File: src/rtl/word_align_pkg.sv
// Shared constants and FSM state encodings for the word alignment controller.
package word_align_pkg;

  localparam int WORD_W      = 8;
  localparam int OFFSET_W    = 3;
  localparam int ATTEMPT_MAX = 15;

  typedef logic [2:0] state_t;

  localparam state_t ST_IDLE   = 3'd0;
  localparam state_t ST_MANUAL = 3'd1;
  localparam state_t ST_SEARCH = 3'd2;
  localparam state_t ST_LOCKED = 3'd3;
  localparam state_t ST_FAIL   = 3'd4;

endpackage

File: src/rtl/word_align_shifter.sv
// Bit-slip datapath: picks an 8-bit window from {prev_word, data_in}, 1-cycle registered output.
// No backpressure; cand_sel is combinational so the FSM compares the word as it arrives.
module word_align_shifter
  import word_align_pkg::*;
(
  input  logic                clk160,
  input  logic                rstb,
  input  logic [WORD_W-1:0]   data_in,
  input  logic                data_valid,
  input  logic [OFFSET_W-1:0] offset,
  output logic [WORD_W-1:0]   cand_sel,
  output logic [WORD_W-1:0]   data_out,
  output logic                data_out_valid
);

  logic [WORD_W-1:0]   prev_q;
  logic [WORD_W-1:0]   data_out_q;
  logic                data_out_valid_q;
  logic [2*WORD_W-1:0] cat;
  logic [2*WORD_W-1:0] cat_sh;

  // Offset k takes cat[15-k:8-k]; offset 0 is the previous word untouched.
  assign cat      = {prev_q, data_in};
  assign cat_sh   = cat << offset;
  assign cand_sel = cat_sh[2*WORD_W-1:WORD_W];

  always_ff @(posedge clk160) begin
    if (!rstb) begin
      prev_q           <= '0;
      data_out_q       <= '0;
      data_out_valid_q <= 1'b0;
    end else begin
      if (data_valid) prev_q <= data_in;
      data_out_q       <= cand_sel;
      data_out_valid_q <= data_valid;
    end
  end

  assign data_out       = data_out_q;
  assign data_out_valid = data_out_valid_q;

endmodule

File: src/rtl/word_align_ctrl.sv
// Word alignment FSM: auto search / manual offset, lock tracking; data_out one cycle after data_in, no backpressure.
// Optional sync_err_cnt output when WORD_ALIGN_ERRCNT_EN is defined.
module word_align_ctrl
  import word_align_pkg::*;
#(
  parameter int LOCK_COUNT     = 16,
  parameter int UNLOCK_COUNT   = 4,
  parameter int SEARCH_TIMEOUT = 64
) (
  input  logic                clk160,
  input  logic                rstb,
  input  logic [WORD_W-1:0]   data_in,
  input  logic                data_valid,
  input  logic                delay_ready,
  input  logic                align_mode,
  input  logic [OFFSET_W-1:0] manual_offset,
  input  logic [WORD_W-1:0]   sync_pattern,
  input  logic                track_en,
  input  logic                restart,
  output logic [WORD_W-1:0]   data_out,
  output logic                data_out_valid,
  output logic [OFFSET_W-1:0] offset,
  output logic                aligned,
  output logic                align_fail,
`ifdef WORD_ALIGN_ERRCNT_EN
  output logic [15:0]         sync_err_cnt,
`endif
  output logic [3:0]          attempts
);

  localparam int MW = $clog2(LOCK_COUNT) + 1;
  localparam int WW = $clog2(SEARCH_TIMEOUT) + 1;
  localparam int UW = $clog2(UNLOCK_COUNT) + 1;

  localparam logic [MW-1:0] LOCK_LAST = MW'(LOCK_COUNT - 1);
  localparam logic [WW-1:0] TO_LAST   = WW'(SEARCH_TIMEOUT - 1);
  localparam logic [UW-1:0] UNL_LAST  = UW'(UNLOCK_COUNT - 1);

  state_t              state_q, state_d;
  logic [OFFSET_W-1:0] offset_q, offset_d;
  logic [MW-1:0]       match_cnt_q, match_cnt_d;
  logic [WW-1:0]       word_cnt_q, word_cnt_d;
  logic [UW-1:0]       miss_cnt_q, miss_cnt_d;
  logic [3:0]          attempts_q, attempts_d;
  logic [OFFSET_W-1:0] sweep_q, sweep_d;
  logic [WORD_W-1:0]   cand_sel;
  logic                is_match;

  word_align_shifter u_shifter (
    .clk160         (clk160),
    .rstb           (rstb),
    .data_in        (data_in),
    .data_valid     (data_valid),
    .offset         (offset_q),
    .cand_sel       (cand_sel),
    .data_out       (data_out),
    .data_out_valid (data_out_valid)
  );

  assign is_match = (cand_sel == sync_pattern);

  always_comb begin
    state_d     = state_q;
    offset_d    = offset_q;
    match_cnt_d = match_cnt_q;
    word_cnt_d  = word_cnt_q;
    miss_cnt_d  = miss_cnt_q;
    attempts_d  = attempts_q;
    sweep_d     = sweep_q;
    if (restart || !delay_ready) begin
      state_d    = ST_IDLE;
      attempts_d = '0;
    end else begin
      case (state_q)
        ST_IDLE: begin
          attempts_d = '0;
          if (align_mode) begin
            state_d     = ST_SEARCH;
            offset_d    = '0;
            match_cnt_d = '0;
            word_cnt_d  = '0;
            miss_cnt_d  = '0;
            sweep_d     = '0;
          end else begin
            state_d = ST_MANUAL;
          end
        end
        ST_MANUAL: begin
          if (align_mode) state_d = ST_IDLE;
          else            offset_d = manual_offset;
        end
        ST_SEARCH: begin
          if (data_valid) begin
            // Lock takes priority over a timeout landing on the same word.
            if (is_match && match_cnt_q == LOCK_LAST) begin
              state_d     = ST_LOCKED;
              match_cnt_d = '0;
              word_cnt_d  = '0;
              miss_cnt_d  = '0;
            end else if (word_cnt_q == TO_LAST) begin
              offset_d    = offset_q + 1'b1;
              attempts_d  = (attempts_q == 4'(ATTEMPT_MAX)) ? attempts_q : attempts_q + 4'd1;
              match_cnt_d = '0;
              word_cnt_d  = '0;
              sweep_d     = sweep_q + 1'b1;
              if (sweep_q == '1) state_d = ST_FAIL;
            end else begin
              match_cnt_d = is_match ? match_cnt_q + 1'b1 : '0;
              word_cnt_d  = word_cnt_q + 1'b1;
            end
          end
        end
        ST_LOCKED: begin
          if (track_en && data_valid) begin
            if (is_match) begin
              miss_cnt_d = '0;
            end else if (miss_cnt_q == UNL_LAST) begin
              state_d     = ST_SEARCH;
              match_cnt_d = '0;
              word_cnt_d  = '0;
              miss_cnt_d  = '0;
              sweep_d     = '0;
            end else begin
              miss_cnt_d = miss_cnt_q + 1'b1;
            end
          end
        end
        ST_FAIL: begin
          if (!align_mode) state_d = ST_IDLE;
        end
        default: state_d = ST_IDLE;
      endcase
    end
  end

  always_ff @(posedge clk160) begin
    if (!rstb) begin
      state_q     <= ST_IDLE;
      offset_q    <= '0;
      match_cnt_q <= '0;
      word_cnt_q  <= '0;
      miss_cnt_q  <= '0;
      attempts_q  <= '0;
      sweep_q     <= '0;
    end else begin
      state_q     <= state_d;
      offset_q    <= offset_d;
      match_cnt_q <= match_cnt_d;
      word_cnt_q  <= word_cnt_d;
      miss_cnt_q  <= miss_cnt_d;
      attempts_q  <= attempts_d;
      sweep_q     <= sweep_d;
    end
  end

`ifdef WORD_ALIGN_ERRCNT_EN
  logic [15:0] err_cnt_q;

  always_ff @(posedge clk160) begin
    if (!rstb) begin
      err_cnt_q <= '0;
    end else if (restart || (state_d == ST_SEARCH && state_q != ST_SEARCH)) begin
      err_cnt_q <= '0;
    end else if (state_q == ST_LOCKED && track_en && data_valid && !is_match &&
                 err_cnt_q != 16'hFFFF) begin
      err_cnt_q <= err_cnt_q + 16'd1;
    end
  end

  assign sync_err_cnt = err_cnt_q;
`else
  // Error counter is not built in this configuration.
`endif

  assign offset     = offset_q;
  assign aligned    = (state_q == ST_MANUAL) || (state_q == ST_LOCKED);
  assign align_fail = (state_q == ST_FAIL);
  assign attempts   = attempts_q;

endmodule

File: config.mk
export PLATFORM = ihp-sg13g2
export DESIGN_NAME = word_align_ctrl
export DESIGN_NICKNAME = d
export VERILOG_FILES = /design/src/rtl/word_align_pkg.sv /design/src/rtl/word_align_shifter.sv /design/src/rtl/word_align_ctrl.sv
export SDC_FILE = /design/constraint.sdc
export NUM_CORES = 1
export LEC_CHECK = 0
export ABC_AREA = 1
export ABC_CLOCK_PERIOD_IN_PS = 1610
export BUFFER_PORTS_ARGS = -buffer_cell sg13g2_buf_2
export CAP_MARGIN = 15
export CORE_AREA = 20 20 131 134
export DETAILED_ROUTE_END_ITERATION = 8
export DIE_AREA = 0 0 151 154
export PLACE_DENSITY_LB_ADDON = 0.08
export SLEW_MARGIN = 20
export SYNTH_ARGS = -nofsm -noshare
export SYNTH_HDL_FRONTEND = slang
export SYNTH_SLANG_ARGS = --single-unit
File: constraint.sdc
create_clock -name clk160 -period 1.61 [get_ports clk160]
set_input_delay 0.4025 -clock clk160 [delete_from_list [all_inputs] [get_ports clk160]]
set_output_delay 0.4025 -clock clk160 [all_outputs]
set_load 0.005 [all_outputs]
==> results of run 1 <==
-- sequential cells by signal, summed over array words and instances (netlist names) --
register                  cells
u_shifter.data_out            8
miss_cnt_q                    3
offset                        3
sweep_q                       3
attempts                      4
u_shifter.data_out_valid      1
state_q                       3
word_cnt_q                    7
match_cnt_q                   5
u_shifter.prev_q              8
-- area by class of cell --
cell class,instances,area [µm²],area share
Clock inverter,3,16.3,0.00238
Tie cell,45,327,0.0475
Inverter,46,274,0.0399
Sequential cell,45,2210,0.321
Clock buffer,9,131,0.0190
Timing Repair Buffer,126,1200,0.175
Multi-Input combinational cell,307,2710,0.395
-- layer usage --
layer	routed length (µm)	vias to the layer above
Metal1	-	1654
Metal2	5800	1241
Metal4	146	0
Metal3	4790	31
Metal5	0	-
-- stage by stage --
step           utilization  total power, W  instances  hold slack, ns  area (µm²)
5_1_grt              0.568         0.00257        581           0.296        6870
3_5_place_dp         0.535         0.00198        550           0.275        6480
3_3_place_gp         0.535         0.00197        550           0.265        6480
2_1_floorplan            -         0.00184        458           0.254        5690
6_report             0.568         0.00246        581           0.285        6870
4_1_cts              0.562         0.00246        579           0.290        6800
-- where the power goes --
| group | total (W) | internal, W | switching, W |
|---|---|---|---|
| clock | 0.000473 | 0.000211 | 0.000261 |
| sequential | 0.00159 | 0.00157 | 0.0000200 |
| combinational | 0.000391 | 0.000181 | 0.000211 |
-- worst min-delay path by stage --
| stage | cells after the start | to | startpoint | slack, ns |
|---|---|---|---|---|
| 2_1_floorplan | 2 | miss_cnt_q[2] | miss_cnt_q[2] | 0.25 |
| 3_3_place_gp | 2 | match_cnt_q[4] | match_cnt_q[4] | 0.27 |
| 3_5_place_dp | 2 | match_cnt_q[4] | match_cnt_q[4] | 0.28 |
| 4_1_cts | 2 | match_cnt_q[4] | match_cnt_q[4] | 0.29 |
| 5_1_grt | 1 | word_cnt_q[6] | word_cnt_q[6] | 0.30 |
| 6_report | 1 | word_cnt_q[6] | word_cnt_q[6] | 0.29 |
-- timing repair --
action | in CTS | in global routing
endpoints found under the setup margin | 27 | 29
pin swaps | 16 | 8
setup buffers | 17 | 6
resized for setup | 13 | 12
-- worst max-delay path, cell delays in order (launching register included) --
cell and delay, ns:
dfrbpq_2 0.20, buf_8 0.09, inv_8 0.04, buf_2 0.08, nand3_1 0.04, nor2b_2 0.11, nand2_2 0.07, nand2_1 0.06
nand2_1 0.05, nand2_1 0.05, nand2_2 0.07, nor2_2 0.10, nand2_2 0.11, o21ai_1 0.16, buf_8 0.12, o21ai_1 0.08
nor3_1 0.09
-- cell usage after synthesis, drive strengths merged (2+ instances only) --
cell and number:
nand2 111, nand3 53, inv 46, dfrbpq 45
nor2 35, a21oi 30, nor2b 22, o21ai 21
nor3 16, buf 15, nand2b 6, xnor2 4
a22oi 3, nand4 2
-- cells by family after synthesis --
kind of cell,after synthesis,synth area share
AOI/OAI and AO/OA,54,0.0922
xor gates and xnor gates,5,0.0135
buffers and inverters,61,0.0970
DFF,45,0.411
other,1,0.00135
and+or+nand+nor,248,0.385
==> metrics.txt, run 1 <==
status=finished with violations; failing checks=negative setup slack; Cells after Synth=414; Synth area leaders=dfrbpq_1 41%, nand2_1 14%, nand3_1 9.0%; final period utilization=1.03; Reg2Reg Setup Slack=-0.05 ns; tap cells=0; GRT Residual Overflow=0; Clock Pin Slew Worst Setup and Hold Paths=0.05 ns; n_diodes=0; Synth Flop Type=dfrbpq_1; Metal4 Usage GRT=0; area of the mapped netlist=approximately 0.0054 mm²; worst min path class=reg -> reg; reg-to-reg startpoint=offset[0]; syn avg cell area=13.0 µm²; Fin. Hold Viols=0; antenna violations before repair=0; Synth cell types=27; I/O Pins=44; GRT Overall Usage=0.0668; TritonRoute pass-1 iters=5; Tightest Pin Transition=0.438 ns; CP startpoint kind=register; core area=0.0121 mm²; most common cell after layout, fill and taps aside=nand2_1; fin worst setup slack=-0.0523 ns; Reg2Reg Capture Point=word_cnt_q[2]; Synthesis Warnings=1; Setup-failing EPs final=19; largest net degree at the start of global routing=9; Critical Path Source=offset[0]; initial core utilization=0.444; Period minus WS final=1.66 ns; Max-Slew Margin vs Limit=0.825; crit-path max FO=8; Die X=151 µm; setup TNS=-0.454 ns; RSZ-0062 raised after global routing=true; CP arrival=between 1.5 and 2 ns; DR iter-0 viols=approximately 110; CP Data Required Time=around 1.7 ns; Critical Path End=word_cnt_q[2]; max-fanout violation count=0; Clock Path Buffers=2; Metal2 Use GR=0.164; FMAX=0.602 GHz; share of cells above drive strength 1=0.196; Routed WL per cell=around 18 µm; Metal3 usage=0.108; Setup CP Type=reg -> reg; top cell type's share of synthesized area=0.411; Fill cells=726; Nets=just over 600; R2R cell count=16; Worst-Skew Late Latency=~0.24 ns; clk sinks=45; Seq/Total Area, Yosys=0.411; TritonCTS clock tree=done; vias per cell=roughly 5.0; height of the die=154 µm; CTS Root Cell=buf_4; Critical Path Sink Type=register; largest area contributor in the netlist=dfrbpq_1; CTS Buf Count=9; first-pass GRT wire length=17800 µm; max-cap viol count=0; Buffers on Ports=43; VDD IR max=0.00581 V; ANT nets after route=0; gpl congestion=0.496; Worst Clk Skew=0.00922 ns; HPWL Detailed=8590 µm; Routed WL=10700 µm; commonest cells after routing, fill and taps aside=95 x nand2_1, 65 x buf_1, 53 x nand3_1, 49 x buf_2, 45 x tiehi; vias in the first global route=3062; Power Density=358 mW/mm²; H-tree depth=3; GR peak layer=Metal2; Rows=29; P_leak=353 nW; area grow syn2layout=27.9%; Via Count=2926; fin. max-slew vios=0; pre-CTS WS=-0.226 ns; residual DRC count=0; Yosys reg bits=45; die area=0.0233 mm²; CTS Hold Bufs=0
(Power assumes the default switching activity.)
==> inputs of run 2 (changes only) <==
--- a/config.mk
+++ b/config.mk
@@ -6,7 +6,7 @@
 export NUM_CORES = 1
 export LEC_CHECK = 0
 export ABC_AREA = 1
-export ABC_CLOCK_PERIOD_IN_PS = 1610
+export ABC_CLOCK_PERIOD_IN_PS = 1500
 export BUFFER_PORTS_ARGS = -buffer_cell sg13g2_buf_2
 export CAP_MARGIN = 15
 export CORE_AREA = 20 20 131 134
==> constraint.sdc (replaced) <==
create_clock -name clk160 -period 1.5 [get_ports clk160]
set_input_delay 0.375 -clock clk160 [delete_from_list [all_inputs] [get_ports clk160]]
set_output_delay 0.375 -clock clk160 [all_outputs]
set_load 0.005 [all_outputs]
==> metrics.txt, run 2 (same netlist as run 1, synthesis figures left out) <==
Worst Clk Skew=0.00741 ns (-0.00181 ns); Tightest Pin Transition=0.586 ns (+0.148 ns); NetSw=0.000548 W (+11%); Setup-failing EPs final=29 (+10); DR iter-0 viols=209 (+92%); Setup CP Type=reg -> reg; Clock Pin Slew Worst Setup and Hold Paths=0.05 ns (about the same); register share of total power=0.637 (-0.011); Buffers on Ports=43 (unchanged); HPWL Detailed=8750 µm (+1.9%); Clock power frac=0.187 (-0.006); share of cells above drive strength 1=0.238 (+0.0418); P_leak=331 nW (-6.3%); first-pass GRT wire length=19100 µm (+7.5%); TritonCTS clock tree=done; CP startpoint kind=register; internal power=0.00213 W (+8.6%); Reg2Reg Capture Point=u_shifter.data_out[4]; switching fraction of total power=0.204 (+0.00412); final period utilization=1.13 (+0.0947); fin worst setup slack=-0.191 ns (-0.138 ns); max-cap viol count=0 (unchanged); commonest cells after routing, fill and taps aside=84 x buf_1, 81 x nand2_1, 53 x nand3_1, 52 x buf_2, 45 x tiehi; VDD IR max=0.00714 V (+23%); Max-Slew Margin vs Limit=0.766 (-0.0591); core area=0.0121 mm² (unchanged); Reg2Reg Setup Slack=-0.19 ns (-0.14 ns); TritonRoute pass-1 iters=4 (-1); Power Density=373 mW/mm² (+4.4%); slowest CP cell=dfrbpq_2; CTS Buf Count=9 (unchanged); fin. max-slew vios=0 (unchanged); clk sinks=45 (unchanged); dpl cell area=0.00656 mm² (+1.3%); crit-path max FO=7 (-1); largest net degree at the start of global routing=9 (unchanged); Worst path top cell family by delay=buffers and inverters; FMAX=0.591 GHz (-1.7%); CTS Hold Bufs=0 (unchanged); CP arrival=1.79 ns (+0.03 ns); Worst Path Buf+Inv=15 (+11); CTS Root Cell=buf_4; Rows=29 (unchanged); most common cell after layout, fill and taps aside=buf_1; Nets=630 (+4.0%); initial core utilization=0.444 (unchanged); I/O Pins=44 (unchanged); height of the die=154 µm (unchanged); Period minus WS final=1.69 ns (+0.0284 ns); Routed WL=11700 µm (+8.8%); worst min path class=reg -> reg; area grow syn2layout=33.8%; status=finished with violations; Worst-Skew Late Latency=0.23 ns (about the same); Clock Path Buffers=2 (unchanged); vias in the first global route=3258 (+6.4%); crit-path most repeated cell=buf_1; Critical Path Sink Type=register; failing checks=negative setup slack; Final Cell Area=0.00719 mm² (+4.6%); overall power=0.00268 W (+9.2%); max-fanout violation count=0 (unchanged); ANT nets after route=0 (unchanged); n_diodes=0 (unchanged); GRT Overall Usage=0.0723 (+0.00546); Hold WS=0.281 ns (-0.00425 ns); die area=0.0233 mm² (unchanged); gpl congestion=0.493 (-0.61%); Routed WL per cell=19.3 µm (+4.5%); Comb pwr share=0.176 (+0.017); CP Data Required Time=1.60 ns (-0.11 ns); CP max stage delay=0.20 ns (about the same); Cell Chain, Critical Path=buf_8 -> buf_8 -> nand2_2 -> nand3_1 -> nand3_1 -> buf_1 -> buf_1 -> buf_1 -> buf_1 -> buf_1 -> buf_1 -> buf_1 -> buf_1 -> buf_1 -> buf_1 -> buf_1 -> buf_1 -> buf_2 -> a21oi_2; Fin. Hold Viols=0 (unchanged); vias per cell=5.12 (+1.6%); Via Count=3095 (+5.8%); Hold Crit Depth=2 (+1); Die X=151 µm (unchanged); Crit path depth=19 (+3); H-tree depth=3 (unchanged); final core utilization=0.594 (+0.0261); residual DRC count=0 (unchanged); GRT Residual Overflow=0 (unchanged); RSZ-0062 raised after global routing=true; reg-to-reg startpoint=offset[0]; hold worst-path end=miss_cnt_q[2]; hold_sp=miss_cnt_q[2]; R2R cell count=19 (+3); antenna violations before repair=0 (unchanged); tap cells=0 (unchanged)
==> run 2: changes by cell type in the layout (fill, tap and decap cells not counted), sizes merged <==
cell,previous run,this run
buf,135,159
==> run 2: worst reg2reg max path, stage delays in order (launching register included) <==
cell      delay (ns)
dfrbpq_2        0.20
buf_8           0.09
buf_8           0.07
nand2_2         0.05
nand3_1         0.05
nand3_1         0.13
buf_1           0.10
buf_1           0.07
buf_1           0.07
buf_1           0.07
buf_1           0.07
buf_1           0.07
buf_1           0.07
buf_1           0.07
buf_1           0.07
buf_1           0.06
buf_1           0.07
buf_1           0.06
buf_2           0.07
a21oi_2         0.06
==> run 2: layout make-up <==
cell class	count	area [µm²]
clock buffer	9	131
clock inverter	3	16.3
fill	746	4920
inverter	46	270
multi-input combinational	307	2820
sequential	45	2210
tie	45	327
timing repair buffer	150	1420
==> run 2: worst max-delay path by stage <==
stage | start | end | slack [ns]
2_1_floorplan | data_valid | word_cnt_q[4] | 0.04
3_3_place_gp | data_in[5] | attempts[1] | -0.24
3_5_place_dp | data_in[4] | attempts[3] | -0.28
4_1_cts | offset[0] | attempts[3] | -0.14
5_1_grt | offset[0] | u_shifter.data_out[4] | -0.34
6_report | offset[0] | u_shifter.data_out[4] | -0.19
==> run 2: power groups by stage <==
| stage | Sequential, W | Combinational, W | Clock (W) |
|---|---|---|---|
| 2_1_floorplan | 0.00173 | 0.000250 | 0 |
| 3_3_place_gp | 0.00173 | 0.000396 | 0 |
| 3_5_place_dp | 0.00173 | 0.000399 | 0 |
| 4_1_cts | 0.00171 | 0.000439 | 0.000528 |
| 5_1_grt | 0.00171 | 0.000528 | 0.000574 |
| 6_report | 0.00171 | 0.000471 | 0.000502 |
==> run 2: what timing repair did <==
item / 4_1_cts / 5_1_grt
setup buffers: 31 / 6
setup endpoints to repair: 28 / 29
resized for setup: 17 / 35
pin swaps: 20 / 20
==> run 2: routing by layer <==
metal / wire length [µm] / track usage
Metal5: 0 / 0
Metal4: 345 / 0.00389
Metal3: 5090 / 0.113
Metal2: 6240 / 0.179
==> run 2: metrics by stage <==
step	setup slack, ns	instances	TNS (ns)
final	-0.191	605	-3.96
after global routing	-0.341	605	-8.37
after CTS	-0.145	604	-3.15
after detailed placement	-0.277	562	-5.66
after global placement	-0.239	562	-5.11
after floorplan	0.0383	458	0
==> inputs of run 3 (changes only) <==
--- a/config.mk
+++ b/config.mk
@@ -12,7 +12,10 @@
 export CORE_AREA = 20 20 131 134
 export DETAILED_ROUTE_END_ITERATION = 8
 export DIE_AREA = 0 0 151 154
+export GPL_TIMING_DRIVEN = 1
 export PLACE_DENSITY_LB_ADDON = 0.08
+export REMOVE_ABC_BUFFERS = 1
+export SKIP_LAST_GASP = 1
 export SLEW_MARGIN = 20
 export SYNTH_ARGS = -nofsm -noshare
 export SYNTH_HDL_FRONTEND = slang
==> metrics.txt, run 3 (same netlist as run 1, synthesis figures left out) <==
initial core utilization=0.444 (unchanged); crit-path max FO=7 (unchanged); Hold Crit Depth=2 (unchanged); first-pass GRT wire length=18400 µm (-3.8%); GRT Residual Overflow=0 (unchanged); Fin. Hold Viols=0 (unchanged); overall power=0.00269 W (+0.42%); failing checks=negative setup slack; Setup CP Type=reg -> reg; vias per cell=5.06 (-1.0%); Clock Path Buffers=2 (unchanged); FMAX=0.585 GHz (-1.0%); Via Count=3088 (-0.23%); dpl cell area=0.00652 mm² (-0.69%); CP Data Required Time=1.59 ns (about the same); height of the die=154 µm (unchanged); n_diodes=0 (unchanged); CTS Root Cell=buf_4; Worst Clk Skew=0.0103 ns (+0.00288 ns); antenna violations before repair=0 (unchanged); gpl congestion=0.504 (+2.4%); hold_sp=miss_cnt_q[2]; DR iter-0 viols=154 (-26%); Metal2 wire length=6100 µm (-2.3%); I/O Pins=44 (unchanged); CP startpoint kind=register; setup TNS=-3.34 ns (+0.618 ns); most common cell after layout, fill and taps aside=buf_1; Period minus WS final=1.71 ns (+0.0173 ns); Critical Path End=word_cnt_q[4]; Hold WS=0.275 ns (-0.00648 ns); HPWL Detailed=8660 µm (-1.0%); share of cells above drive strength 1=0.243 (+0.00461); TritonCTS clock tree=done; core area=0.0121 mm² (unchanged); Buffers on Ports=43 (unchanged); ANT nets after route=0 (unchanged); TritonRoute pass-1 iters=4 (unchanged); Power Density=375 mW/mm² (+0.36%); Fill cells=725 (-2.8%); Nets=635 (+0.79%); final period utilization=1.14 (+0.0115); Metal4 wire length=366 µm (+6.1%); Reg2Reg Capture Point=word_cnt_q[4]; fin worst setup slack=-0.208 ns (-0.0173 ns); worst min path class=reg -> reg; Setup-failing EPs final=29 (unchanged); Metal3 WL=5160 µm (+1.3%); Routed WL=11600 µm (-0.51%); Clock Pin Slew Worst Setup and Hold Paths=0.05 ns (about the same); Critical Path Source=offset[0]; Critical Path Sink Type=register; max-cap viol count=0 (unchanged); Die X=151 µm (unchanged); RSZ-0062 raised after global routing=true; Max-Slew Margin vs Limit=0.892 (+0.125); final core utilization=0.594 (about the same); R2R cell count=15 (-4); Tightest Pin Transition=0.272 ns (-0.314 ns); residual DRC count=0 (unchanged); fin. max-slew vios=0 (unchanged); area grow syn2layout=33.9% (about the same); status=finished with violations; Final Cell Area=0.00719 mm² (about the same); die area=0.0233 mm² (unchanged); commonest cells after routing, fill and taps aside=85 x buf_1, 74 x nand2_1, 59 x buf_2, 53 x nand3_1, 45 x tiehi; Rows=29 (unchanged); Worst-Skew Late Latency=0.23 ns (about the same); Reg2Reg Setup Slack=-0.21 ns (-0.02 ns); VDD IR max=0.00579 V (-19%); reg-to-reg startpoint=offset[0]; max-fanout violation count=0 (unchanged); largest net degree at the start of global routing=9 (unchanged); CP arrival=1.80 ns (about the same); Routed WL per cell=19.1 µm (-1.3%); tap cells=0 (unchanged); H-tree depth=3 (unchanged); clk sinks=45 (unchanged); vias in the first global route=3092 (-5.1%); CTS Buf Count=9 (unchanged); GRT Overall Usage=0.0699 (-0.00243); P_leak=334 nW (+0.90%)
==> run 3: what timing repair did <==
item	CTS	global route
resized for setup	21	36
hold buffers	0	0
setup buffers	40	10
pin swaps	21	34
endpoints found under the setup margin	28	31
==> run 3: per-layer routing <==
metal	part of all wire	global-route usage	vias to the layer above
Metal3	0.44	0.114	56
Metal5	0	0	-
Metal2	0.52	0.167	1318
Metal1	-	-	1714
Metal4	0.031	0.00311	0
==> run 3: cell type report <==
class	count	area [µm²]	area share
multi-input combinational	307	2820	0.392
sequential	45	2210	0.307
timing repair buffer	155	1420	0.197
tie	45	327	0.0454
inverter	46	274	0.0381
clock buffer	9	131	0.0182
clock inverter	3	16.3	0.00227
==> run 3: how the worst min path moves through the flow <==
| stage | to |
|---|---|
| floorplan | miss_cnt_q[2] |
| global placement | match_cnt_q[4] |
| detailed placement | miss_cnt_q[2] |
| CTS | match_cnt_q[4] |
| global route | u_shifter.prev_q[0] |
| finish | miss_cnt_q[2] |
==> run 3: per-stage QoR <==
stage | setup WS [ns] | cells
after detailed placement | -0.275 | 562
after global placement | -0.265 | 562
after CTS | -0.109 | 614
final | -0.208 | 610
after floorplan | -0.131 | 443
after global routing | -0.373 | 610
==> run 3: power by group <==
group / switching (W) / internal, W
clock: 0.000278 / 0.000227
combinational: 0.000256 / 0.000224
sequential: 0.0000213 / 0.00169
==> run 3: critical path, stage by stage (launching register included) <==
cell	delay, ns
dfrbpq_2	0.21
buf_8	0.09
buf_2	0.09
nand2_1	0.04
nand3_1	0.10
nand3_1	0.08
buf_1	0.10
nand3_1	0.10
nand2_2	0.06
nand2_2	0.05
nor2_2	0.08
nand2_2	0.09
o21ai_1	0.11
buf_4	0.13
o21ai_1	0.11
nor3_1	0.13
